The PDK used here is IHP SG13G2 with a modified .lib file: the timing, capacitance and power values were changed, while the .lef, .gds and wire RC files are unchanged. All results below are for the modified .lib, and differ from what the original PDK gives.

File: src/rtl/lc3_control_out_driver_pkg.sv
//------------------------------------------------------------------------------
// control_out_pkg_hdl
// Shared types and opcode classifiers for the LC3 control_out driver.
//   lc3_opcode_t  : the 16 LC3 opcodes (instruction bits [15:12])
//   mem_state_t   : memory-access sequencer state (READ/READ_IND/WRITE/IDLE)
//   fetch_state_t : fetch FSM state (RUN / BR_WAIT)
//   BR_BUBBLE_DEF : default number of fetch bubbles after a control-flow fetch
//------------------------------------------------------------------------------
package control_out_pkg_hdl;

  typedef enum logic [3:0] {
    OP_BR   = 4'b0000,
    OP_ADD  = 4'b0001,
    OP_LD   = 4'b0010,
    OP_ST   = 4'b0011,
    OP_JSR  = 4'b0100,
    OP_AND  = 4'b0101,
    OP_LDR  = 4'b0110,
    OP_STR  = 4'b0111,
    OP_RTI  = 4'b1000,
    OP_NOT  = 4'b1001,
    OP_LDI  = 4'b1010,
    OP_STI  = 4'b1011,
    OP_JMP  = 4'b1100,
    OP_RES  = 4'b1101,
    OP_LEA  = 4'b1110,
    OP_TRAP = 4'b1111
  } lc3_opcode_t;

  typedef enum logic [1:0] {
    READ     = 2'd0,
    READ_IND = 2'd1,
    WRITE    = 2'd2,
    IDLE     = 2'd3
  } mem_state_t;

  typedef enum logic {
    FETCH_RUN     = 1'b0,
    FETCH_BR_WAIT = 1'b1
  } fetch_state_t;

  localparam int BR_BUBBLE_DEF   = 3;
  localparam int STALL_CNT_W_DEF = 16;

  // Opcodes that occupy the memory stage for one or more accesses.
  function automatic logic is_mem_op(input logic [3:0] op);
    logic r;
    case (op)
      OP_LD, OP_LDR, OP_LDI, OP_ST, OP_STR, OP_STI: r = 1'b1;
      default:                                      r = 1'b0;
    endcase
    return r;
  endfunction

  // Opcodes whose result comes from memory (mem bypass sources).
  function automatic logic is_load_op(input logic [3:0] op);
    logic r;
    case (op)
      OP_LD, OP_LDR, OP_LDI: r = 1'b1;
      default:               r = 1'b0;
    endcase
    return r;
  endfunction

  // Opcodes whose result comes from the ALU (alu bypass sources).
  function automatic logic is_alu_op(input logic [3:0] op);
    logic r;
    case (op)
      OP_ADD, OP_AND, OP_NOT: r = 1'b1;
      default:                r = 1'b0;
    endcase
    return r;
  endfunction

  // Control-flow opcodes that force fetch bubbles.
  function automatic logic is_ctrl_op(input logic [3:0] op);
    logic r;
    case (op)
      OP_BR, OP_JMP: r = 1'b1;
      default:       r = 1'b0;
    endcase
    return r;
  endfunction

  // First memory-sequencer state for a memory opcode.
  function automatic mem_state_t first_mem_state(input logic [3:0] op);
    mem_state_t r;
    case (op)
      OP_LD, OP_LDR:  r = READ;
      OP_LDI, OP_STI: r = READ_IND;
      OP_ST, OP_STR:  r = WRITE;
      default:        r = IDLE;
    endcase
    return r;
  endfunction

endpackage

File: src/rtl/lc3_control_out_driver_if.sv
//------------------------------------------------------------------------------
// lc3_control_out_driver_if
// The control_out bundle from the pipeline controller to the LC3 datapath.
//   enable_*        : per-stage enables (updatePC, fetch, decode, execute, writeback)
//   br_taken        : select branch target for the PC
//   bypass_alu_1/2  : forward ALU result to operand 1/2
//   bypass_mem_1/2  : forward memory data to operand 1/2
//   mem_state       : 0 read, 1 indirect-address read, 2 write, 3 idle
// Modports: master (controller, drives), slave (datapath, receives).
//------------------------------------------------------------------------------
interface lc3_control_out_driver_if;
  import control_out_pkg_hdl::*;

  logic       enable_updatePC;
  logic       enable_fetch;
  logic       enable_decode;
  logic       enable_execute;
  logic       enable_writeback;
  logic       br_taken;
  logic       bypass_alu_1;
  logic       bypass_alu_2;
  logic       bypass_mem_1;
  logic       bypass_mem_2;
  logic [1:0] mem_state;

  modport master (
    output enable_updatePC, enable_fetch, enable_decode, enable_execute,
           enable_writeback, br_taken, bypass_alu_1, bypass_alu_2,
           bypass_mem_1, bypass_mem_2, mem_state
  );

  modport slave (
    input enable_updatePC, enable_fetch, enable_decode, enable_execute,
          enable_writeback, br_taken, bypass_alu_1, bypass_alu_2,
          bypass_mem_1, bypass_mem_2, mem_state
  );

endinterface

File: src/rtl/lc3_control_out_driver_bypass.sv
//------------------------------------------------------------------------------
// lc3_bypass_detect
// Combinational operand-forwarding detection between the instruction in
// execute (producer) and the instruction in decode (consumer).
//   IR            in  16  instruction in decode
//   IR_Exec       in  16  instruction in execute
//   enable_decode in   1  decode enable; all bypasses are 0 while low
//   bypass_alu_1/2 out 1  forward ALU result to operand 1/2
//   bypass_mem_1/2 out 1  forward memory data to operand 1/2
//------------------------------------------------------------------------------
module lc3_bypass_detect
  import control_out_pkg_hdl::*;
(
  input  logic [15:0] IR,
  input  logic [15:0] IR_Exec,
  input  logic        enable_decode,
  output logic        bypass_alu_1,
  output logic        bypass_alu_2,
  output logic        bypass_mem_1,
  output logic        bypass_mem_2
);

  logic alu_src_s;
  logic ld_src_s;
  logic src1_hit_s;
  logic src2_hit_s;
  logic unused_bits_s;

  // Register compares; operand 2 forwards only for register-mode ADD/AND and
  // additionally requires the operand-1 match.
  always_comb begin
    alu_src_s  = is_alu_op(IR_Exec[15:12]);
    ld_src_s   = is_load_op(IR_Exec[15:12]);
    src1_hit_s = (IR_Exec[11:9] == IR[8:6]);
    src2_hit_s = src1_hit_s
               && ((IR[15:12] == OP_ADD) || (IR[15:12] == OP_AND))
               && (IR[5] == 1'b0)
               && (IR_Exec[11:9] == IR[2:0]);
    if (enable_decode) begin
      bypass_alu_1 = alu_src_s && src1_hit_s;
      bypass_alu_2 = alu_src_s && src2_hit_s;
      bypass_mem_1 = ld_src_s && src1_hit_s;
      bypass_mem_2 = ld_src_s && src2_hit_s;
    end else begin
      bypass_alu_1 = 1'b0;
      bypass_alu_2 = 1'b0;
      bypass_mem_1 = 1'b0;
      bypass_mem_2 = 1'b0;
    end
  end

  assign unused_bits_s = ^{IR[11:9], IR[4:3], IR_Exec[8:0]};

endmodule

File: src/rtl/lc3_control_out_driver.sv
//------------------------------------------------------------------------------
// lc3_control_out_driver
// Pipeline sequencer for the five-stage LC3: stage enables, memory-access
// sequencing, fetch bubbles after control flow, branch-taken and bypasses.
//   clock          in   1  pipeline clock, rising edge
//   reset          in   1  synchronous, active-high reset
//   complete_data  in   1  memory stage finished the current access
//   complete_instr in   1  instruction memory returned IMem_dout
//   IMem_dout      in  16  instruction word being fetched
//   IR             in  16  instruction in decode
//   IR_Exec        in  16  instruction in execute
//   NZP            in   3  condition codes from writeback
//   co             master  control_out bundle (enables, br_taken, bypass, mem_state)
//   stall_count    out STALL_CNT_W  (only with CONTROL_OUT_STALL_CNT_EN)
// Optional feature macro: CONTROL_OUT_STALL_CNT_EN adds a saturating counter of
// cycles spent in a memory stall or a branch wait.
//------------------------------------------------------------------------------
module lc3_control_out_driver
  import control_out_pkg_hdl::*;
#(
  parameter int BR_BUBBLE   = BR_BUBBLE_DEF,
  parameter int STALL_CNT_W = STALL_CNT_W_DEF
) (
  input  logic                         clock,
  input  logic                         reset,
  input  logic                         complete_data,
  input  logic                         complete_instr,
  input  logic [15:0]                  IMem_dout,
  input  logic [15:0]                  IR,
  input  logic [15:0]                  IR_Exec,
  input  logic [2:0]                   NZP,
  lc3_control_out_driver_if.master     co
`ifdef CONTROL_OUT_STALL_CNT_EN
  ,
  output logic [STALL_CNT_W-1:0]       stall_count
`endif
);

  localparam int CNT_W = (BR_BUBBLE > 1) ? $clog2(BR_BUBBLE + 1) : 1;
  localparam logic [CNT_W-1:0] BUBBLE_LOAD = CNT_W'(BR_BUBBLE);
  localparam logic [CNT_W-1:0] CNT_ONE     = CNT_W'(1);

  // fill_q[0] = fetch/updatePC, [1] = decode, [2] = execute, [3] = writeback
  logic [3:0]       fill_q, fill_d;
  mem_state_t       mem_state_q, mem_state_d;
  logic             stall_done_q, stall_done_d;
  fetch_state_t     fetch_q, fetch_d;
  logic [CNT_W-1:0] bubble_q, bubble_d;
  logic             br_val_q, br_val_d;
  logic             br_taken_q, br_taken_d;

  logic mem_idle_s;
  logic mem_trigger_s;
  logic advance_s;
  logic fetch_next_s;
  logic br_now_s;
  logic br_calc_s;
  logic br_pick_s;
  logic leave_wait_s;
  logic unused_in_s;

  // Stall trigger and global advance qualifier. stall_done_q suppresses a
  // second trigger by the same (still held) instruction once its access ends.
  always_comb begin
    mem_idle_s    = (mem_state_q == IDLE);
    mem_trigger_s = mem_idle_s && fill_q[2] && !stall_done_q
                  && is_mem_op(IR_Exec[15:12]);
    advance_s     = mem_idle_s && !mem_trigger_s;
  end

  // Memory-access sequencer next state.
  always_comb begin
    mem_state_d  = mem_state_q;
    stall_done_d = stall_done_q;
    case (mem_state_q)
      IDLE: begin
        if (mem_trigger_s) begin
          mem_state_d = first_mem_state(IR_Exec[15:12]);
        end else if (advance_s) begin
          stall_done_d = 1'b0;
        end else begin
          stall_done_d = stall_done_q;
        end
      end
      READ_IND: begin
        // IR_Exec is held during the stall, so it still selects LDI vs STI.
        if (complete_data) begin
          mem_state_d = (IR_Exec[15:12] == OP_STI) ? WRITE : READ;
        end else begin
          mem_state_d = mem_state_q;
        end
      end
      READ, WRITE: begin
        if (complete_data) begin
          mem_state_d  = IDLE;
          stall_done_d = 1'b1;
        end else begin
          mem_state_d = mem_state_q;
        end
      end
      default: begin
        mem_state_d = IDLE;
      end
    endcase
  end

  // Fetch FSM next state; only moves on unstalled cycles.
  always_comb begin
    fetch_d  = fetch_q;
    bubble_d = bubble_q;
    case (fetch_q)
      FETCH_RUN: begin
        if (advance_s && fill_q[0] && is_ctrl_op(IMem_dout[15:12])) begin
          fetch_d  = FETCH_BR_WAIT;
          bubble_d = BUBBLE_LOAD;
        end else begin
          fetch_d = FETCH_RUN;
        end
      end
      FETCH_BR_WAIT: begin
        if (advance_s) begin
          if (bubble_q == CNT_ONE) begin
            fetch_d = FETCH_RUN;
          end else begin
            bubble_d = bubble_q - CNT_ONE;
          end
        end else begin
          fetch_d = FETCH_BR_WAIT;
        end
      end
      default: begin
        fetch_d = FETCH_RUN;
      end
    endcase
  end

  // Fetch FSM output: value shifted into the fill register for fetch/updatePC.
  always_comb begin
    fetch_next_s = (fetch_d == FETCH_RUN);
  end

  // Fill shift register: bubbles travel downstream, frozen while stalled.
  always_comb begin
    if (advance_s) begin
      fill_d = {fill_q[2:0], fetch_next_s};
    end else begin
      fill_d = fill_q;
    end
  end

  // Branch resolution: latch the decision while the branch is in execute and
  // present it on the first RUN cycle after the wait.
  always_comb begin
    br_now_s     = (fetch_q == FETCH_BR_WAIT) && advance_s && fill_q[2]
                 && is_ctrl_op(IR_Exec[15:12]);
    br_calc_s    = (IR_Exec[15:12] == OP_JMP) ? 1'b1 : |(IR_Exec[11:9] & NZP);
    br_pick_s    = br_now_s ? br_calc_s : br_val_q;
    leave_wait_s = (fetch_q == FETCH_BR_WAIT) && (fetch_d == FETCH_RUN);
    if (leave_wait_s) begin
      br_val_d   = 1'b0;
      br_taken_d = br_pick_s;
    end else if (advance_s) begin
      br_val_d   = br_pick_s;
      br_taken_d = 1'b0;
    end else begin
      br_val_d   = br_val_q;
      br_taken_d = br_taken_q;
    end
  end

  // Pipeline state registers.
  always_ff @(posedge clock) begin
    if (reset) begin
      fill_q       <= 4'b0000;
      mem_state_q  <= IDLE;
      stall_done_q <= 1'b0;
      br_val_q     <= 1'b0;
      br_taken_q   <= 1'b0;
    end else begin
      fill_q       <= fill_d;
      mem_state_q  <= mem_state_d;
      stall_done_q <= stall_done_d;
      br_val_q     <= br_val_d;
      br_taken_q   <= br_taken_d;
    end
  end

  // Fetch FSM state register.
  always_ff @(posedge clock) begin
    if (reset) begin
      fetch_q  <= FETCH_RUN;
      bubble_q <= {CNT_W{1'b0}};
    end else begin
      fetch_q  <= fetch_d;
      bubble_q <= bubble_d;
    end
  end

  // Outputs: enables and br_taken read as 0 while a memory access is pending.
  assign co.enable_updatePC  = fill_q[0] & mem_idle_s;
  assign co.enable_fetch     = fill_q[0] & mem_idle_s;
  assign co.enable_decode    = fill_q[1] & mem_idle_s;
  assign co.enable_execute   = fill_q[2] & mem_idle_s;
  assign co.enable_writeback = fill_q[3] & mem_idle_s;
  assign co.br_taken         = br_taken_q & mem_idle_s;
  assign co.mem_state        = mem_state_q;

  lc3_bypass_detect u_bypass (
    .IR            (IR),
    .IR_Exec       (IR_Exec),
    .enable_decode (fill_q[1] & mem_idle_s),
    .bypass_alu_1  (co.bypass_alu_1),
    .bypass_alu_2  (co.bypass_alu_2),
    .bypass_mem_1  (co.bypass_mem_1),
    .bypass_mem_2  (co.bypass_mem_2)
  );

`ifdef CONTROL_OUT_STALL_CNT_EN
  logic [STALL_CNT_W-1:0] stall_cnt_q, stall_cnt_d;
  logic                   complete_instr_q;

  // Saturating count of memory-stall and branch-wait cycles.
  always_comb begin
    stall_cnt_d = stall_cnt_q;
    if (((mem_state_q != IDLE) || (fetch_q == FETCH_BR_WAIT))
        && (stall_cnt_q != {STALL_CNT_W{1'b1}})) begin
      stall_cnt_d = stall_cnt_q + {{(STALL_CNT_W-1){1'b0}}, 1'b1};
    end else begin
      stall_cnt_d = stall_cnt_q;
    end
  end

  // Stall counter and registered instruction-complete flag.
  always_ff @(posedge clock) begin
    if (reset) begin
      stall_cnt_q      <= {STALL_CNT_W{1'b0}};
      complete_instr_q <= 1'b0;
    end else begin
      stall_cnt_q      <= stall_cnt_d;
      complete_instr_q <= complete_instr;
    end
  end

  assign stall_count = stall_cnt_q;
  assign unused_in_s = ^{IMem_dout[11:0], complete_instr_q};
`else
  assign unused_in_s = ^{IMem_dout[11:0], complete_instr};
`endif

endmodule

File: src/flat_wrapper.sv
// flat-port wrapper written by rule: the top's interface ports become plain ports
module lc3_control_out_driver_flat import control_out_pkg_hdl::*;
#(
  parameter int BR_BUBBLE   = BR_BUBBLE_DEF,
  parameter int STALL_CNT_W = STALL_CNT_W_DEF
)
  (clock, reset, complete_data, complete_instr, IMem_dout, IR, IR_Exec, NZP, co_enable_updatePC, co_enable_fetch, co_enable_decode, co_enable_execute, co_enable_writeback, co_br_taken, co_bypass_alu_1, co_bypass_alu_2, co_bypass_mem_1, co_bypass_mem_2, co_mem_state);
  lc3_control_out_driver_if co_i ();
  input  logic clock;
  input  logic reset;
  input  logic complete_data;
  input  logic complete_instr;
  input  logic [15:0] IMem_dout;
  input  logic [15:0] IR;
  input  logic [15:0] IR_Exec;
  input  logic [2:0] NZP;
  output wire logic [$bits(co_i.enable_updatePC)-1:0] co_enable_updatePC;
  output wire logic [$bits(co_i.enable_fetch)-1:0] co_enable_fetch;
  output wire logic [$bits(co_i.enable_decode)-1:0] co_enable_decode;
  output wire logic [$bits(co_i.enable_execute)-1:0] co_enable_execute;
  output wire logic [$bits(co_i.enable_writeback)-1:0] co_enable_writeback;
  output wire logic [$bits(co_i.br_taken)-1:0] co_br_taken;
  output wire logic [$bits(co_i.bypass_alu_1)-1:0] co_bypass_alu_1;
  output wire logic [$bits(co_i.bypass_alu_2)-1:0] co_bypass_alu_2;
  output wire logic [$bits(co_i.bypass_mem_1)-1:0] co_bypass_mem_1;
  output wire logic [$bits(co_i.bypass_mem_2)-1:0] co_bypass_mem_2;
  output wire logic [$bits(co_i.mem_state)-1:0] co_mem_state;
  assign co_enable_updatePC = co_i.enable_updatePC;
  assign co_enable_fetch = co_i.enable_fetch;
  assign co_enable_decode = co_i.enable_decode;
  assign co_enable_execute = co_i.enable_execute;
  assign co_enable_writeback = co_i.enable_writeback;
  assign co_br_taken = co_i.br_taken;
  assign co_bypass_alu_1 = co_i.bypass_alu_1;
  assign co_bypass_alu_2 = co_i.bypass_alu_2;
  assign co_bypass_mem_1 = co_i.bypass_mem_1;
  assign co_bypass_mem_2 = co_i.bypass_mem_2;
  assign co_mem_state = co_i.mem_state;
  lc3_control_out_driver #(.BR_BUBBLE(BR_BUBBLE), .STALL_CNT_W(STALL_CNT_W)) u_core (.clock(clock), .reset(reset), .complete_data(complete_data), .complete_instr(complete_instr), .IMem_dout(IMem_dout), .IR(IR), .IR_Exec(IR_Exec), .NZP(NZP), .co(co_i));
endmodule
File: config.mk
export PLATFORM = ihp-sg13g2
export DESIGN_NAME = lc3_control_out_driver_flat
export DESIGN_NICKNAME = d
export VERILOG_FILES = /design/src/rtl/lc3_control_out_driver_pkg.sv /design/src/rtl/lc3_control_out_driver_if.sv /design/src/rtl/lc3_control_out_driver_bypass.sv /design/src/rtl/lc3_control_out_driver.sv /design/src/flat_wrapper.sv
export SDC_FILE = /design/constraint.sdc
export NUM_CORES = 1
export LEC_CHECK = 0
export ABC_AREA = 1
export BUFFER_PORTS_ARGS = -buffer_cell sg13g2_buf_2
export CAP_MARGIN = 20
export CORE_AREA = 20 20 83 86
export DETAILED_ROUTE_END_ITERATION = 16
export DIE_AREA = 0 0 103 106
export LIB_FILES = /design/modified/sg13g2_stdcell_typ_1p20V_25C.lib
export PLACE_DENSITY = 0.75
export SYNTH_ARGS = -nofsm -noshare
export SYNTH_HDL_FRONTEND = slang
export SYNTH_SLANG_ARGS = --single-unit
File: constraint.sdc
create_clock -name clock -period 1.25 [get_ports clock]
set_input_delay 0.3125 -clock clock [delete_from_list [all_inputs] [get_ports clock]]
set_output_delay 0.3125 -clock clock [all_outputs]
set_load 0.01 [all_outputs]
File: ihp-sg13g2_excerpts/config.mk
# From ihp-sg13g2/config.mk (excerpt)
# The design's config.mk overrides what is set with ?=.
export DONT_USE_CELLS += \
sg13g2_lgcp_1 \
sg13g2_sighold \
sg13g2_slgcp_1 \
sg13g2_dfrbp_2
export CORE_MARGIN ?= 17.5
export PLACE_DENSITY ?= 0.65
export MIN_ROUTING_LAYER    ?= Metal2
export MAX_ROUTING_LAYER    ?= Metal5
File: ihp-sg13g2_excerpts/tech.lef
# From ihp-sg13g2/lef/sg13g2_tech.lef (excerpt)
LAYER Metal2
  TYPE ROUTING ;
  DIRECTION VERTICAL ;
  PITCH 0.48 ;
  WIDTH 0.20 ;
END Metal2
LAYER Metal3
  TYPE ROUTING ;
  DIRECTION HORIZONTAL ;
  PITCH 0.42 ;
  WIDTH 0.20 ;
END Metal3
LAYER Metal4
  TYPE ROUTING ;
  DIRECTION VERTICAL ;
  PITCH 0.48 ;
  WIDTH 0.20 ;
END Metal4
LAYER Metal5
  TYPE ROUTING ;
  DIRECTION HORIZONTAL ;
  PITCH 0.42 ;
  WIDTH 0.20 ;
END Metal5
# From ihp-sg13g2/lef/sg13g2_stdcell.lef (excerpt)
SITE CoreSite
  CLASS CORE ;
  SIZE 0.48 BY 3.78 ;
END CoreSite
File: ihp-sg13g2_excerpts/setRC.tcl
# From ihp-sg13g2/setRC.tcl (excerpt)
# kohm/um and pF/um, for estimates until the routed wires are extracted.
set_layer_rc -layer Metal2 -resistance 2.53519E-03 -capacitance 1.69121E-04
set_layer_rc -layer Metal3 -resistance 1.54329E-03 -capacitance 1.82832E-04
set_layer_rc -layer Metal4 -resistance 6.31424E-04 -capacitance 1.66454E-04
set_layer_rc -layer Metal5 -resistance 6.84051E-04 -capacitance 8.57431E-05
set_wire_rc -signal -resistance 2.07259E-03 -capacitance 1.73072E-04
set_wire_rc -clock -resistance 2.48603E-03 -capacitance 1.44812E-04
File: ihp-sg13g2_excerpts/modified/cells.lib
/* Modified .lib (not the original IHP SG13G2 values) */
/* Excerpt of the modified library that the flow read. It holds, for a selection of cell families,
   the type with the most instances after synthesis (run 1). It also covers part of the worst setup
   path after synthesis (run 1). Some of that path's arcs have their delay table, with only the
   index points near the path's slews and loads. Where several tables fit an arc's edges, the
   slowest sets its delay; tables that set no delay on this path are left out. Further tables are
   examples, with their first few index points only. Everything else is left out. */
/* /design/modified/sg13g2_stdcell_typ_1p20V_25C.lib (modified) */
library (sg13g2_stdcell_typ_1p20V_25C) {
  delay_model : table_lookup;
  capacitive_load_unit (1,pf);
  leakage_power_unit : "1pW";
  time_unit : "1ns";
  voltage_unit : "1V";
  nom_voltage : 1.2;
  power_lut_template (POWER_7x7ds1) {
    variable_1 : input_transition_time;
    variable_2 : total_output_net_capacitance;
  }
  lu_table_template (TIMING_DELAY_7x7ds1) {
    variable_1 : input_net_transition;
    variable_2 : total_output_net_capacitance;
  }
  power_lut_template (passive_POWER_7x1ds1) {
    variable_1 : input_transition_time;
  }
  cell (sg13g2_a21oi_1) {
    area : 9.072;
    cell_leakage_power : 122.49;
    pin (Y) {
      direction : "output";
      function : "!((A1*A2)+B1)";
      timing () {
        related_pin : "A1";
        timing_sense : negative_unate;
        timing_type : combinational;
        cell_rise (TIMING_DELAY_7x7ds1) {
          index_1 ("0.0186, 0.0966");
          index_2 ("0.001, 0.0234, 0.039");
          values ( \
            "0.0248624, 0.0947126, 0.14243", \
            "0.0385033, 0.111916, 0.159858" \
          );
        }
      }
      internal_power () {
        related_pin : "B1";
        rise_power (POWER_7x7ds1) {
          index_1 ("0.0186, 0.0966");
          index_2 ("0.001, 0.0234, 0.039");
          values ( \
            "0.00149925, 0.00179838, 0.00177079", \
            "0.00145951, 0.00163201, 0.00166412" \
          );
        }
      }
    }
    pin (A1) {
      direction : "input";
      capacitance : 0.00259197;
    }
    pin (A2) {
      direction : "input";
      capacitance : 0.00262256;
    }
    pin (B1) {
      direction : "input";
      capacitance : 0.00247533;
    }
  }
  cell (sg13g2_buf_1) {
    area : 7.2576;
    cell_leakage_power : 129.071;
    pin (X) {
      direction : "output";
      function : "A";
      timing () {
        related_pin : "A";
        timing_sense : positive_unate;
        timing_type : combinational;
        cell_rise (TIMING_DELAY_7x7ds1) {
          index_1 ("0.0186, 0.0966, 0.174");
          index_2 ("0.001, 0.0234, 0.039");
          values ( \
            "0.0323056, 0.0749548, 0.103279", \
            "0.0539333, 0.0969982, 0.125369", \
            "0.0674622, 0.111006, 0.139323" \
          );
        }
      }
    }
    pin (A) {
      direction : "input";
      capacitance : 0.00153911;
    }
  }
  cell (sg13g2_dfrbpq_1) {
    area : 48.9888;
    cell_leakage_power : 801.51;
    pin (Q) {
      direction : "output";
      function : "IQ";
      timing () {
        related_pin : "CLK";
        timing_sense : non_unate;
        timing_type : rising_edge;
        cell_rise (TIMING_DELAY_7x7ds1) {
          index_1 ("0.0186, 0.0966");
          index_2 ("0.001, 0.0234");
          values ( \
            "0.140681, 0.1994", \
            "0.174495, 0.233732" \
          );
        }
      }
    }
    pin (CLK) {
      direction : "input";
      capacitance : 0.00213265;
      internal_power () {
        rise_power (passive_POWER_7x1ds1) {
          index_1 ("0.0186, 0.0966");
          values ( \
            "0.00784323, 0.00756895" \
          );
        }
      }
    }
    pin (D) {
      direction : "input";
      capacitance : 0.00109311;
    }
    pin (RESET_B) {
      direction : "input";
      capacitance : 0.00391673;
    }
    ff (IQ,IQN) {
      clear : "RESET_B'";
      clocked_on : "CLK";
      next_state : "D";
    }
  }
  cell (sg13g2_inv_1) {
    area : 5.4432;
    cell_leakage_power : 120.966;
    pin (Y) {
      direction : "output";
      function : "!(A)";
      timing () {
        related_pin : "A";
        timing_sense : negative_unate;
        timing_type : combinational;
        cell_rise (TIMING_DELAY_7x7ds1) {
          index_1 ("0.0186, 0.0966");
          index_2 ("0.001, 0.0234, 0.039");
          values ( \
            "0.0111049, 0.0458443, 0.069194", \
            "0.02151, 0.0687847, 0.0930647" \
          );
        }
      }
      internal_power () {
        related_pin : "A";
        rise_power (POWER_7x7ds1) {
          index_1 ("0.0186, 0.0966, 0.174");
          index_2 ("0.001, 0.0234, 0.039");
          values ( \
            "0.000835104, 0.00107389, 0.00107061", \
            "0.000834856, 0.000940968, 0.00098313", \
            "0.00093577, 0.000910333, 0.000935803" \
          );
        }
      }
    }
    pin (A) {
      direction : "input";
      capacitance : 0.00212191;
    }
  }
  cell (sg13g2_nand2_1) {
    area : 7.2576;
    cell_leakage_power : 130.805;
    pin (Y) {
      direction : "output";
      function : "!(A*B)";
    }
    pin (A) {
      direction : "input";
      capacitance : 0.00227988;
    }
    pin (B) {
      direction : "input";
      capacitance : 0.00235271;
    }
  }
  cell (sg13g2_nand4_1) {
    area : 10.8864;
    pin (Y) {
      direction : "output";
      function : "!(A*B*C*D)";
      timing () {
        related_pin : "C";
        timing_sense : negative_unate;
        timing_type : combinational;
        cell_fall (TIMING_DELAY_7x7ds1) {
          index_1 ("0.0186, 0.0966");
          index_2 ("0.001, 0.0234");
          values ( \
            "0.0586004, 0.190264", \
            "0.0775816, 0.212455" \
          );
        }
      }
    }
    pin (A) {
      direction : "input";
      capacitance : 0.00226811;
    }
    pin (B) {
      direction : "input";
      capacitance : 0.00237817;
    }
    pin (C) {
      direction : "input";
      capacitance : 0.00239297;
    }
    pin (D) {
      direction : "input";
      capacitance : 0.00236948;
    }
  }
  cell (sg13g2_nor2_1) {
    area : 7.2576;
    cell_leakage_power : 157.555;
    pin (Y) {
      direction : "output";
      function : "!(A+B)";
    }
    pin (A) {
      direction : "input";
      capacitance : 0.00258458;
    }
    pin (B) {
      direction : "input";
      capacitance : 0.0024812;
    }
  }
  cell (sg13g2_nor3_1) {
    area : 9.072;
    pin (Y) {
      direction : "output";
      function : "!(A+B+C)";
      timing () {
        related_pin : "A";
        timing_sense : negative_unate;
        timing_type : combinational;
        cell_rise (TIMING_DELAY_7x7ds1) {
          index_1 ("0.0966, 0.174");
          index_2 ("0.001, 0.0234, 0.039");
          values ( \
            "0.0695912, 0.206029, 0.299167", \
            "0.0801523, 0.220784, 0.314068" \
          );
        }
      }
    }
    pin (A) {
      direction : "input";
      capacitance : 0.00255933;
    }
    pin (B) {
      direction : "input";
      capacitance : 0.00256892;
    }
    pin (C) {
      direction : "input";
      capacitance : 0.00246395;
    }
  }
  cell (sg13g2_o21ai_1) {
    area : 9.072;
    cell_leakage_power : 157.034;
    pin (Y) {
      direction : "output";
      function : "!((A1+A2)*B1)";
      timing () {
        related_pin : "A1";
        timing_sense : negative_unate;
        timing_type : combinational;
        cell_rise (TIMING_DELAY_7x7ds1) {
          index_1 ("0.0186, 0.0966");
          index_2 ("0.001, 0.0234");
          values ( \
            "0.0387681, 0.129704", \
            "0.055302, 0.148499" \
          );
        }
      }
    }
    pin (A1) {
      direction : "input";
      capacitance : 0.00219151;
    }
    pin (A2) {
      direction : "input";
      capacitance : 0.00217139;
    }
    pin (B1) {
      direction : "input";
      capacitance : 0.00208626;
    }
  }
  cell (sg13g2_tiehi) {
    area : 7.2576;
    cell_leakage_power : 71.4213;
    pin (L_HI) {
      direction : "output";
      function : "1";
    }
  }
  cell (sg13g2_xnor2_1) {
    area : 14.5152;
    cell_leakage_power : 185.029;
    pin (Y) {
      direction : "output";
      function : "!(A^B)";
      timing () {
        related_pin : "A";
        timing_sense : positive_unate;
        timing_type : combinational;
        when : "B";
        cell_rise (TIMING_DELAY_7x7ds1) {
          index_1 ("0.0186, 0.0966, 0.174");
          index_2 ("0.001, 0.0234");
          values ( \
            "0.0525059, 0.10145", \
            "0.0748152, 0.124469", \
            "0.0900756, 0.140529" \
          );
        }
      }
    }
    pin (A) {
      direction : "input";
      capacitance : 0.00477852;
    }
    pin (B) {
      direction : "input";
      capacitance : 0.00432506;
    }
  }
}
# results with the modified .lib
==> Yosys cells after proc, flatten, opt, wreduce, memory -nomap -nowiden <==
Cells that the tools add are included.
W data, S select, Z words.
{ "totals": {"ff_bits": 12, "input_bits": 55} }
{ "op_classes": {"addsub": 1, "n_eq_ne": 27, "n_mux": 31, "n_bitwise": 9, "n_reduce_logical": 39} }
{ "ops": {"columns": ["cell", "count"], "rows": [
  ["$eq A4 B4 Y1 const B", 5],
  ["$mux W1", 19],
  ["$logic_and A1 B1 Y1", 17],
  ["$eq A4 B3 Y1 const B", 4],
  ["$mux W2", 7],
  ["$ne A2 B2 Y1 const B", 7],
  ["$reduce_or A2 Y1", 7],
  ["$pmux W2 S3", 2],
  ["$reduce_or A3 Y1", 3],
  ["$eq A4 B1 Y1 const B", 2],
  ["$eq A4 B2 Y1 const B", 2],
  ["$logic_not A4 Y1", 2],
  ["$eq A3 B3 Y1", 2],
  ["$reduce_and A3 Y1", 2],
  ["$reduce_or A6 Y1", 1],
  ["$and A1 B1 Y1", 5],
  ["$eq A2 B1 Y1 const B", 2],
  ["$eq A2 B2 Y1 const B", 2],
  ["$pmux W1 S2", 2],
  ["$pmux W2 S2", 1],
  ["$reduce_and A4 Y1", 1],
  ["$reduce_bool A2 Y1", 2],
  ["$and A3 B3 Y3", 1],
  ["$not A1 Y1", 3],
  ["5 further kinds", 6]
]} }

==> Depth between registers and ports, before layout <==
Gate-level depths: netlist (run 1).
{ "depth": {"ltp_word": 13, "depth_mapped": 8, "mapped_depth_nobuf": 8} }

==> Cells and area by module <==
A second synthesis (run 1) with hierarchy kept.
{ "unflattened": {"cells_unflattened": 142, "hier_area_um2": 1685.5} }
{ "modules_own_cells": {"columns": ["mod", "n_inst", "cells_per_inst", "area_per_inst_um2", "seq_area_each_um2"], "rows": [
  ["lc3_control_out_driver", 1, 112, 1415.2, 587.9],
  ["lc3_bypass_detect", 1, 30, 270.3, 0.0]
]} }

==> Worst setup path before layout (run 1) <==
Ideal clock, no wire load.
{ "synth_path": {"path_kind": "in2out", "start": "in IR_Exec[11]", "end": "out co_bypass_alu_2", "t_arrival_ns": 0.605, "required_ns": 0.938, "slack_ns": 0.332, "cell_stages": 3, "path_cell_list": "xnor2_1 > nand4_1 > nor3_1"} }
{ "synth_via": {"elab_chain_len": 6, "elab_cells_between_ends": 7, "classes_between": "eq/ne (2); mux (1); reduce/logical (4)"} }
{ "synth_lines": {"columns": ["item", "line", "text"], "rows": [
  ["start, declared", "flat_wrapper.sv:15", "input logic [15:0] IR_Exec;"],
  ["$eq A3 B3 Y1", "lc3_control_out_driver_bypass.sv:34", "src1_hit_s = (IR_Exec[11:9] == IR[8:6]);"],
  ["$logic_and A1 B1 Y1", "lc3_control_out_driver_bypass.sv:36", "&& ((IR[15:12] == OP_ADD) || (IR[15:12] == OP_AND))"],
  ["$logic_and A1 B1 Y1", "lc3_control_out_driver_bypass.sv:37", "&& (IR[5] == 1'b0)"],
  ["$logic_and A1 B1 Y1 (*)", "lc3_control_out_driver_bypass.sv:38", "&& (IR_Exec[11:9] == IR[2:0]);"],
  ["$logic_and A1 B1 Y1 (*)", "lc3_control_out_driver_bypass.sv:41", "bypass_alu_2 = alu_src_s && src2_hit_s;"],
  ["$mux W1 (*)", "lc3_control_out_driver_bypass.sv:39", "if (enable_decode) begin"],
  ["end, declared", "flat_wrapper.sv:24", "output wire logic [$bits(co_i.bypass_alu_2)-1:0] co_bypass_alu_2;"]
]} }
Mark *: on every way between the ends. The rest lies on a longest branch, timed or not.

==> Worst setup path after layout (run 1) <==
{ "layout_path": {"start": "in IR_Exec[11]", "end": "out co_bypass_mem_2"} }
{ "layout_via": {"elab_chain_len": 6, "elab_cells_between_ends": 7, "classes_between": "eq/ne (2); mux (1); reduce/logical (4)"} }
{ "layout_lines": {"columns": ["item", "line", "text"], "rows": [
  ["$eq A3 B3 Y1", "lc3_control_out_driver_bypass.sv:34", null],
  ["$logic_and A1 B1 Y1", "lc3_control_out_driver_bypass.sv:36", null],
  ["$logic_and A1 B1 Y1", "lc3_control_out_driver_bypass.sv:37", null],
  ["$logic_and A1 B1 Y1 (*)", "lc3_control_out_driver_bypass.sv:38", null],
  ["$logic_and A1 B1 Y1 (*)", "lc3_control_out_driver_bypass.sv:43", "bypass_mem_2 = ld_src_s && src2_hit_s;"],
  ["$mux W1 (*)", "lc3_control_out_driver_bypass.sv:39", null],
  ["end, declared", "flat_wrapper.sv:26", "output wire logic [$bits(co_i.bypass_mem_2)-1:0] co_bypass_mem_2;"]
]} }
Marks and branches as above.

==> The excerpt's cells in the synthesized netlist (run 1) <==
{ "synth_cells_by_type": {"columns": ["cell_type", "count", "area_um2"], "rows": [
  ["inv_1", 22, 119.8],
  ["nor2_1", 16, 116.1],
  ["nand2_1", 15, 108.9],
  ["a21oi_1", 14, 127.0],
  ["dfrbpq_1", 12, 587.9],
  ["o21ai_1", 11, 99.8],
  ["xnor2_1", 7, 101.6],
  ["nor3_1", 4, 36.3],
  ["nand4_1", 3, 32.7],
  ["buf_1", 2, 14.5],
  ["tiehi", 1, 7.3],
  ["other types (8)", 14, 143.3],
  ["all cells", 121, 1495.0]
]} }

==> Worst setup path after synthesis (run 1), arc by arc <==
Ideal clock, no wire load.
{ "synth_launch": {"path_kind": "in2out", "input_arrival_ns": 0.3125} }
{ "synth_arcs": {"columns": ["cell_type", "arc", "edge_in_out", "input_slew_ns", "load_cap_pF", "cell_delay_ns"], "rows": [
  ["xnor2_1", "A to Y", "rise to rise", 0.0000, 0.0025, 0.0504],
  ["nand4_1", "C to Y", "rise to fall", 0.0355, 0.0100, 0.1160],
  ["nor3_1", "A to Y", "fall to rise", 0.1082, 0.0100, 0.1262]
]} }
{ "synth_capture": {"t_arrival_ns": 0.6052, "required_ns": 0.9375, "slack_ns": 0.3323} }

# results with the modified .lib
==> results of run 1 <==
path summary, 6_finish.rpt:
kind / from / endpoint / slack [ns] / cells past startpoint
worst min register to register: u_core.fill_q[3] / u_core.fill_q[3] / 0.22 / 2
worst max register to register: u_core.co.mem_state[0] / u_core.bubble_q[1] / 0.50 / 8
worst max-delay path: IR_Exec[11] / co_bypass_mem_2 / 0.23 / 5
worst min-delay path: u_core.fill_q[3] / u_core.fill_q[3] / 0.22 / 2
cells in the final DEF, fill, tap and decap left out:
cell,Yosys,routed
sg13g2_tiehi,1,12
sg13g2_nor2b_1,2,2
sg13g2_nor2b_2,1,1
sg13g2_buf_1,2,2
sg13g2_buf_2,1,41
sg13g2_nand4_1,3,3
sg13g2_dfrbpq_1,12,12
sg13g2_a22oi_1,2,2
sg13g2_nand2_1,15,15
sg13g2_inv_1,22,22
sg13g2_o21ai_1,11,11
sg13g2_nor4_1,1,1
sg13g2_a21oi_1,14,14
sg13g2_xnor2_1,7,7
sg13g2_nand3_1,5,5
sg13g2_a21oi_2,1,1
sg13g2_nor2_1,16,16
sg13g2_nor3_1,4,4
sg13g2_nand2_2,1,1
layer usage:
layer	GRT usage (%)	vias up	share of wire (%)
Metal1	-	489	-
Metal2	11.5	389	48
Metal4	0	0	0.87
Metal3	7.77	14	51
Metal5	0	-	0
per-stage QoR:
stage	power, W	setup slack (ns)	instances
after global routing	0.000643	0.187	172
after detailed placement	0.000512	0.232	169
after global placement	0.000507	0.245	169
after floorplan	0.000459	0.332	132
after CTS	0.000609	0.232	172
final	0.000604	0.231	172
flip-flops by register name, indices dropped and copies added, names as in the netlist:
register,flops
u_core.br_val_q,1
u_core.fill_q,4
u_core.fetch_q,1
u_core.stall_done_q,1
u_core.br_taken_q,1
u_core.bubble_q,2
u_core.co.mem_state,2
worst min-delay path, stage by stage, from the launching register on:
cell and delay (ns):
sg13g2_dfrbpq_1 0.15, sg13g2_inv_1 0.02, sg13g2_a21oi_1 0.03
cell type report:
type                    instances  area [um2]
clock buffers                   3        27.2
fillers                       242        1840
inverters                      22         120
multi-input cells              83         757
flip-flops and latches         12         588
tie cells                      12        87.1
repair buffers                 40         359
logic make-up after synthesis:
family	Yosys count	share of synthesized area, %
xor gates and xnor gates	7	6.80
buffers and inverters	25	9.59
DFF	12	39.3
other	1	0.485
AOI/OAI and AO/OA	28	17.6
and+or+nand+nor	48	26.2
where the power goes:
group / switching (W) / internal (W)
logic: 0.0000745 / 0.0000398
registers: 0.00000919 / 0.000383
clock network: 0.0000703 / 0.0000264
==> metrics, run 1 <==
run status=complete, no violations; max-fanout violation count=0; number of antenna violations at the first check in global routing=0; DP HPWL=2.97 mm; library cell with the largest summed area after synthesis=sg13g2_dfrbpq_1; slowest stage cell, crit path=sg13g2_nand4_1; required time at the worst-slack endpoint=roughly 0.94 ns; Boundary Pins=67; Highest Clock Rate=slightly below 1000 MHz; tapcells inserted=0; number of storage elements in the synthesis netlist=12; top cell types by occurrence after synthesis=sg13g2_inv_1, sg13g2_nor2_1, sg13g2_nand2_1, sg13g2_a21oi_1, sg13g2_dfrbpq_1; PD cells=roughly 310 nW/um2; count of unresolved DRC violations after routing=0; gate count of the mapped netlist=approximately 120; final net count=around 230; Die Ht=106 um; antenna-violating nets left=0; worst relative slew slack=a little over nine tenths; number of buffers added on ports=38; cell area after technology mapping=between 1000 and 1500 um2; Post-Route Skew=~0.003 ns; clock-pin transition on the worst setup and hold timing paths=around 0.040 ns; cell occurring most often along the worst timing path=sg13g2_buf_2; Pins Over Slew Limit=0; # clock sinks=12; Buf/Inv on CP=2; maximum fanout along the worst path=4; Design Area, Final=between 1500 and 2000 um2; Yosys warning total=1; Final period util=about four fifths; gr ovfl total=0; average instance area after synthesis=12.4 um2; depth of the CTS H-tree=1; most common cell in the synthesized netlist=sg13g2_inv_1; Post-CTS Hold Buffers=0; top flip-flop cell by instance count after synthesis=sg13g2_dfrbpq_1; number of global-route vias before repair=between 900 and 1000; global-route wire length before repair=5.64 mm; RSZ-0062 raised after global routing=false; overall routing resource usage=under 10%; max-capacitance violation count=0; number of failing hold endpoints at the final stage=0; total routed wirelength=between 3 and 4 mm; Metal2 Wirelength=approximately 1.6 mm; routed wl Metal4=30 um; buffers inserted during post-CTS setup optimization=0; count of final setup violators=0; global placement routability congestion=between 0.5 and 0.6; number of distinct library cells after synthesis=19; CP top delay family=simple AND/OR/NAND/NOR gates; worst min-delay path category=reg2reg; kind of critical path=in2out; clock buffers created by TritonCTS=3; starting density of the core=roughly two fifths; number of buffers between clock root and the deepest sink=2; largest net degree at the start of global routing=9; element type at the critical path start=primary input; final hold slack=between 0.2 and 0.25 ns; PostCTS Resize Cnt=0; chip width=approximately 100 um; register area share after synthesis=about two fifths; Placement Rows=16; worst path arrival time=roughly 0.7 ns; clock insertion delay at the later pin of the skew report=approximately 0.10 ns; Clock Tree Root=sg13g2_buf_2; cell leakage power=about 150 nW; Metal3 routed wirelength=around 1.8 mm; antenna fix cells=0; peak supply drop=0.00295 V; minimum clock period=1.02 ns; count of vias placed by the detailed router=around 890; DRC violation total after the first TritonRoute iteration=slightly above 60; synthesis-to-finish area growth=29.6%; type of element capturing the critical path=primary output; final core area utilization=a little over 50%; drt pass-1 iters=4; CTS tree=built; transition time at the pin with the least slew margin=about 0.12 ns; Vias per Instance=about 5.2; placed inst area=about 1900 um2; area of the die=~11000 um2; top cell type's share of synthesized area=between 30% and 40%; core box area=around 3800 um2; Total Neg Setup Slack=0 ns; WL/cell=between 20 and 25 um; highest cell delay on the worst timing path=around 0.13 ns; cell types with the largest area share after synthesis=sg13g2_dfrbpq_1, sg13g2_a21oi_1, sg13g2_inv_1, sg13g2_nor2_1, sg13g2_nand2_1; cell-by-cell trace of the critical path=buf_2, xnor2_1, nand4_1, nor3_1, buf_2; share of post-route cells with drive strength above 1=about a quarter
(Power assumes the default switching activity.)
==> run 2: changes to the inputs <==
--- a/config.mk
+++ b/config.mk
@@ -8,11 +8,11 @@
 export ABC_AREA = 1
 export BUFFER_PORTS_ARGS = -buffer_cell sg13g2_buf_2
 export CAP_MARGIN = 20
-export CORE_AREA = 20 20 83 86
+export CORE_MARGIN = 20
+export CORE_UTILIZATION = 38
 export DETAILED_ROUTE_END_ITERATION = 16
-export DIE_AREA = 0 0 103 106
 export LIB_FILES = /design/modified/sg13g2_stdcell_typ_1p20V_25C.lib
-export PLACE_DENSITY = 0.75
+export PLACE_DENSITY = 0.77
 export SYNTH_ARGS = -nofsm -noshare
 export SYNTH_HDL_FRONTEND = slang
 export SYNTH_SLANG_ARGS = --single-unit
==> constraint.sdc (replaced) <==
create_clock -name clock -period 0.88 [get_ports clock]
set_input_delay 0.22 -clock clock [delete_from_list [all_inputs] [get_ports clock]]
set_output_delay 0.22 -clock clock [all_outputs]
set_load 0.01 [all_outputs]
# results with the modified .lib
==> run 2 against run 1 <==
Against the previous run: register-to-register slack got worse by 0.29 ns; sequential cell count did not move; core utilization is 6.8 points higher; total power up 43%; hold slack improved by 0.0068 ns; die area is 3.3% lower.
==> metrics, run 2 (same netlist as run 1, synthesis figures left out) <==
run status=complete, no violations; synthesis-to-finish area growth=37.6%; count of unresolved DRC violations after routing=0 (unchanged); element type at the critical path start=flop; PD cells=418 nW/um2 (+34%); max-fanout violation count=0 (unchanged); count of vias placed by the detailed router=949 (+6.4%); number of buffers between clock root and the deepest sink=2 (unchanged); depth of the CTS H-tree=1 (unchanged); cell count after placement=170 (+0.59%); Vias per Instance=5.21 (+0.54%); cell leakage power=127 nW (-16%); slowest stage cell, crit path=sg13g2_dfrbpq_2; Post-Route Skew=0.00217 ns (-0.000803 ns); starting density of the core=42.3% (+2.6 points); transition time at the pin with the least slew margin=0.108 ns (-0.0153 ns); worst relative slew slack=95.7% (+0.61 points); WL/cell=19.8 um (-1.2%); Placement Rows=15 (-1); share of post-route cells with drive strength above 1=28.6% (+3.0 points); largest register by flop count=u_core.fill_q; type of element capturing the critical path=primary output; antenna-violating nets left=0 (unchanged); drt pass-1 iters=4 (unchanged); largest net degree at the start of global routing=9 (unchanged); clock-pin transition on the worst setup and hold timing paths=0.04 ns (about the same); number of buffers added on ports=38 (unchanged); number of cells on the worst hold path=2 (unchanged); Clock Tree Root=sg13g2_buf_2; core box area=3540 um2 (-6.2%); DP HPWL=3.00 mm (+1.2%); cell-by-cell trace of the critical path=nand2_2, nor2b_2, nand4_1, buf_1, nor3_2, buf_2; required time at the worst-slack endpoint=0.66 ns (-0.28 ns); worst min-delay path category=reg2reg; final net count=239 (+4.4%); beginning of the worst register-to-register path=u_core.co.mem_state[0]; total routed wirelength=3.60 mm (+4.5%); number of global-route vias before repair=955 (+1.3%); number of standard cells in the layout, taps in and fillers out=182 (+5.8%); number of failing hold endpoints at the final stage=0 (unchanged); CP Capture Point=co_bypass_mem_2; r2r worst-path depth=8 (unchanged); RSZ-0062 raised after global routing=true; Highest Clock Rate=approximately 1200 MHz; most used cells in the layout excluding fill and tap cells=sg13g2_buf_2, sg13g2_inv_1, sg13g2_nand2_1; number of antenna violations at the first check in global routing=0 (unchanged); tapcells inserted=0 (unchanged); CTS tree=built; minimum clock period=roughly 0.85 ns; Final period util=between 90% and 100%; area of the die=10600 um2 (-3.3%); global-route wire length before repair=5.66 mm (+0.39%); # clock sinks=12 (unchanged); DRC violation total after the first TritonRoute iteration=26 (-57%); highest cell delay on the worst timing path=0.18 ns (+0.05 ns); Total Neg Setup Slack=0 ns (unchanged); global placement routability congestion=0.566 (-1.7%); worst path arrival time=0.63 ns (-0.08 ns); gr ovfl total=0 (unchanged); clock buffers created by TritonCTS=3 (unchanged); clock insertion delay at the later pin of the skew report=0.10 ns (about the same); Post-CTS Hold Buffers=0 (unchanged); Boundary Pins=67 (unchanged); antenna fix cells=0 (unchanged); maximum fanout along the worst path=4 (unchanged); chip width=103 um (-0.27%); peak supply drop=0.00424 V (+44%); kind of critical path=reg2out; Pins Over Slew Limit=0 (unchanged); max-capacitance violation count=0 (unchanged); r2r endpoint=u_core.fill_q[0]; Die Ht=103 um (-3.1%); overall routing resource usage=4.86% (+0.18 points); count of final setup violators=0 (unchanged); most common cell after layout, fill and taps aside=sg13g2_buf_2; number of flip-flops under the largest register name=4 (unchanged); worst setup path startpoint=u_core.co.mem_state[0]; fill cell total of the finished layout=214 (-12%); slack of the worst reg-to-reg path=0.21 ns (-0.29 ns)
## run 2: changes by cell type in the layout (fill, tap and decap cells not counted), sizes merged
cell / before / now
buf: 43 / 53
## run 2: power by group
part / internal, W / switching, W / total, W
Combinational: 0.0000608 / 0.000114 / 0.000174
Clock: 0.0000374 / 0.0000896 / 0.000127
Sequential: 0.000546 / 0.0000129 / 0.000559
Total: 0.000645 / 0.000216 / 0.000861
## run 2: layer usage
metal / wire length [um] / vias up / global-route usage, %
Metal2: 1690 / 423 / 11.6
Metal3: 1840 / 18 / 8.24
Metal1: - / 508 / -
Metal5: 0 / - / 0
Metal4: 66 / 0 / 0
## run 2: repair_timing
action | in CTS | in global routing
setup buffers | 0 | 9
resized for setup | 1 | 7
cloned | 0 | 0
setup endpoints to repair | 4 | 4
pin swaps | 0 | 5
## run 2: final cells by class
class,count,area (um2),area share (%)
multi-input cells,83,782,38.0
flip-flops and latches,12,591,28.7
repair buffers,50,450,21.9
inverters,22,120,5.82
tie cells,12,87.1,4.23
clock buffers,3,27.2,1.32
## run 2: worst min path at each step
stage,slack (ns),startpoint,endpoint
2_1_floorplan,0.20,u_core.fill_q[3],u_core.fill_q[3]
6_report,0.23,u_core.fill_q[3],u_core.fill_q[3]
4_1_cts,0.23,reset,u_core.bubble_q[0]
3_5_place_dp,0.22,u_core.fill_q[3],u_core.fill_q[3]
5_1_grt,0.23,reset,u_core.fill_q[1]
3_3_place_gp,0.21,u_core.fill_q[3],u_core.fill_q[3]
## run 2: per-stage QoR
step           instance area, um2  worst slack, ns  hold slack [ns]  power [W]  util, %
2_1_floorplan                1570           0.0780            0.204   0.000652        -
3_3_place_gp                 1920           0.0854            0.211   0.000720     54.2
3_5_place_dp                 1920          0.00651            0.224   0.000727     54.2
4_1_cts                      1950          0.00421            0.229   0.000856     55.0
5_1_grt                      2060          -0.0325            0.227   0.000924     58.2
6_report                     2060           0.0278            0.230   0.000861     58.2
## run 2: worst max-delay path: cells and delay by family (launching register included)
| kind | cells | cell delay, ns |
|---|---|---|
| and+or+nand+nor | 4 | 0.24 |
| buffers and inverters | 2 | 0.13 |
| DFF | 1 | 0.18 |
==> run 3: changes to the inputs <==
--- a/config.mk
+++ b/config.mk
@@ -13,6 +13,7 @@
 export DETAILED_ROUTE_END_ITERATION = 16
 export LIB_FILES = /design/modified/sg13g2_stdcell_typ_1p20V_25C.lib
 export PLACE_DENSITY = 0.77
+export SETUP_SLACK_MARGIN = 0.2
 export SYNTH_ARGS = -nofsm -noshare
 export SYNTH_HDL_FRONTEND = slang
 export SYNTH_SLANG_ARGS = --single-unit
# results with the modified .lib
==> run 3 against run 2 <==
Against the previous run: hold slack worse by 0.0046 ns; first-iteration DRC count up 46%; highest routed layer unchanged; die area unchanged; final cell count up 3.3%; fmax up 1.2%; sequential cell count unchanged; global-route usage down 0.25 points; clock-buffer cell count up 1; non-clock buffer count up 5; largest cell class unchanged; critical path type unchanged; core utilization up 3.6 points.
==> metrics, run 3 (same netlist as run 1, synthesis figures left out) <==
run status=complete, no violations; Net Sw Frac=26.8% (+1.7 points); Placement Rows=15 (unchanged); sequential share of power=60.6% (-4.4 points); WL/cell=19.9 um (+0.79%); number of cells on the worst hold path=2 (unchanged); Boundary Pins=67 (unchanged); type of element capturing the critical path=primary output; Clk network pwr share=15.9% (+1.1 points); clock buffers created by TritonCTS=3 (unchanged); number of buffers between clock root and the deepest sink=2 (unchanged); slack of the worst reg-to-reg path=0.16 ns (-0.05 ns); final net count=244 (+2.1%); chip width=103 um (unchanged); number of flip-flops under the largest register name=4 (unchanged); DP HPWL=2.87 mm (-4.5%); largest register by flop count=u_core.fill_q; number of buffers added on ports=38 (unchanged); number of antenna violations at the first check in global routing=0 (unchanged); CTS tree=built; most used cells in the layout excluding fill and tap cells=sg13g2_buf_2, sg13g2_inv_1, sg13g2_a21oi_1, sg13g2_buf_1, sg13g2_tiehi; antenna-violating nets left=0 (unchanged); r2r endpoint=u_core.bubble_q[1]; peak supply drop=0.00609 V (+44%); number of standard cells in the layout, taps in and fillers out=188 (+3.3%); Vias per Instance=5.10 (-2.3%); # clock sinks=12 (unchanged); required time at the worst-slack endpoint=0.66 ns (about the same); max-fanout violation count=0 (unchanged); worst min-delay path category=in2reg; clock-pin transition on the worst setup and hold timing paths=0.04 ns (about the same); gr ovfl total=0 (unchanged); tapcells inserted=0 (unchanged); P_sw=0.000246 W (+14%); total routed wirelength=3.75 mm (+4.1%); transition time at the pin with the least slew margin=0.0970 ns (-0.0111 ns); cell count after placement=170 (unchanged); Clock Tree Root=sg13g2_buf_2; total area of multi-input combinational cells=826 um2 (+5.6%); core box area=3540 um2 (unchanged); count of unresolved DRC violations after routing=0 (unchanged); share of post-route cells with drive strength above 1=36.7% (+8.1 points); most common cell after layout, fill and taps aside=sg13g2_buf_2; number of failing hold endpoints at the final stage=0 (unchanged); global placement routability congestion=0.585 (+3.4%); Final period util=95.7% (-1.2 points); kind of critical path=reg2out; Combinational Power Share=23.5% (+3.2 points); count of vias placed by the detailed router=958 (+0.95%); max-capacitance violation count=0 (unchanged); synthesis-to-finish area growth=46.2%; maximum fanout along the worst path=3 (-1); depth of the CTS H-tree=1 (unchanged); area of the die=10600 um2 (unchanged); worst relative slew slack=96.1% (+0.44 points); number of global-route vias before repair=964 (+0.94%); DRC violation total after the first TritonRoute iteration=38 (+46%); Power Internal=0.000674 W (+4.5%); Pins Over Slew Limit=0 (unchanged); RSZ-0062 raised after global routing=true; clock insertion delay at the later pin of the skew report=0.10 ns (about the same); Worst Setup Slack post-DPL=0.0278 ns (+0.0213 ns); cell leakage power=120 nW (-5.9%); sequential standard cell area=591 um2 (unchanged); element type at the critical path start=flop; worst hold start=reset; largest net degree at the start of global routing=9 (unchanged); Die Ht=103 um (unchanged); global-route wire length before repair=5.54 mm (-2.2%); Total Neg Setup Slack=0 ns (unchanged); PD cells=421 nW/um2 (+0.59%); worst path arrival time=0.62 ns (about the same); Post-Route Skew=0.00248 ns (+0.000307 ns); Highest Clock Rate=1190 MHz (+1.2%); starting density of the core=42.3% (unchanged); beginning of the worst register-to-register path=u_core.co.mem_state[0]; count of final setup violators=0 (unchanged); r2r worst-path depth=10 (+2); Post-CTS Hold Buffers=0 (unchanged); drt pass-1 iters=4 (unchanged); WHS Endpoint=u_core.fill_q[1]; Setup WS post-layout=0.0379 ns (+0.0102 ns); overall routing resource usage=4.61% (-0.25 points); minimum clock period=0.842 ns (-0.0102 ns); antenna fix cells=0 (unchanged); fill cell total of the finished layout=205 (-4.2%)
-- run 3: cell types whose count changed in the layout (fill, tap and decap cells not counted), sizes merged --
cell and change:
buf +6
-- run 3: worst max-delay path by stage --
stage                                       from  slack (ns)  cells past startpoint         endpoint
after floorplan           u_core.co.mem_state[0]        0.13                      4  co_bypass_mem_2
after global placement                    IR[15]        0.05                      5  co_bypass_alu_2
after detailed placement                  IR[15]        0.03                      5  co_bypass_alu_2
after CTS                 u_core.co.mem_state[0]        0.05                      6  co_bypass_alu_2
after global routing      u_core.co.mem_state[0]       -0.01                      6  co_bypass_alu_2
final                     u_core.co.mem_state[0]        0.04                      6  co_bypass_alu_2
-- run 3: through the flow --
step / power (W) / cell area, um2 / hold WS [ns] / utilization (%)
6_report: 0.000920 / 2190 / 0.226 / 61.8
4_1_cts: 0.000882 / 2020 / 0.225 / 57.1
3_3_place_gp: 0.000721 / 1940 / 0.212 / 54.7
5_1_grt: 0.000976 / 2190 / 0.228 / 61.8
2_1_floorplan: 0.000654 / 1590 / 0.204 / -
3_5_place_dp: 0.000729 / 1940 / 0.214 / 54.7
-- run 3: power by group through the flow --
stage	clock, W	sequential [W]	combinational, W
global route	0.000170	0.000559	0.000247
floorplan	0	0.000562	0.0000923
detailed placement	0	0.000564	0.000165
global placement	0	0.000563	0.000158
finish	0.000146	0.000558	0.000216
CTS	0.000154	0.000556	0.000172
-- run 3: final cells by class --
cell class,count,share of cell area (%)
flip-flops and latches,12,27.1
multi-input cells,83,37.8
tie cells,12,3.98
clock buffers,4,1.58
inverters,22,5.73
repair buffers,55,23.9
-- run 3: worst max-delay path: stages, from the launching register on --
cell	delay, ns
sg13g2_dfrbpq_2	0.17
sg13g2_nand2_2	0.05
sg13g2_nor2b_2	0.05
sg13g2_nand4_1	0.08
sg13g2_buf_2	0.07
sg13g2_nor3_2	0.04
sg13g2_buf_2	0.06
-- run 3: per-layer routing --
layer / GRT usage (%) / routed length (um) / share of wire [%] / up-vias
Metal1: - / - / - / 520
Metal2: 10.2 / 1850 / 49 / 418
Metal3: 8.44 / 1810 / 48 / 20
Metal4: 0 / 80 / 2.1 / 0
Metal5: 0 / 0 / 0 / -
-- run 3: repair_timing --
item,CTS,global route
gates resized for setup,2,22
pin swaps,3,5
setup buffers,5,9
endpoints found under the setup margin,9,18
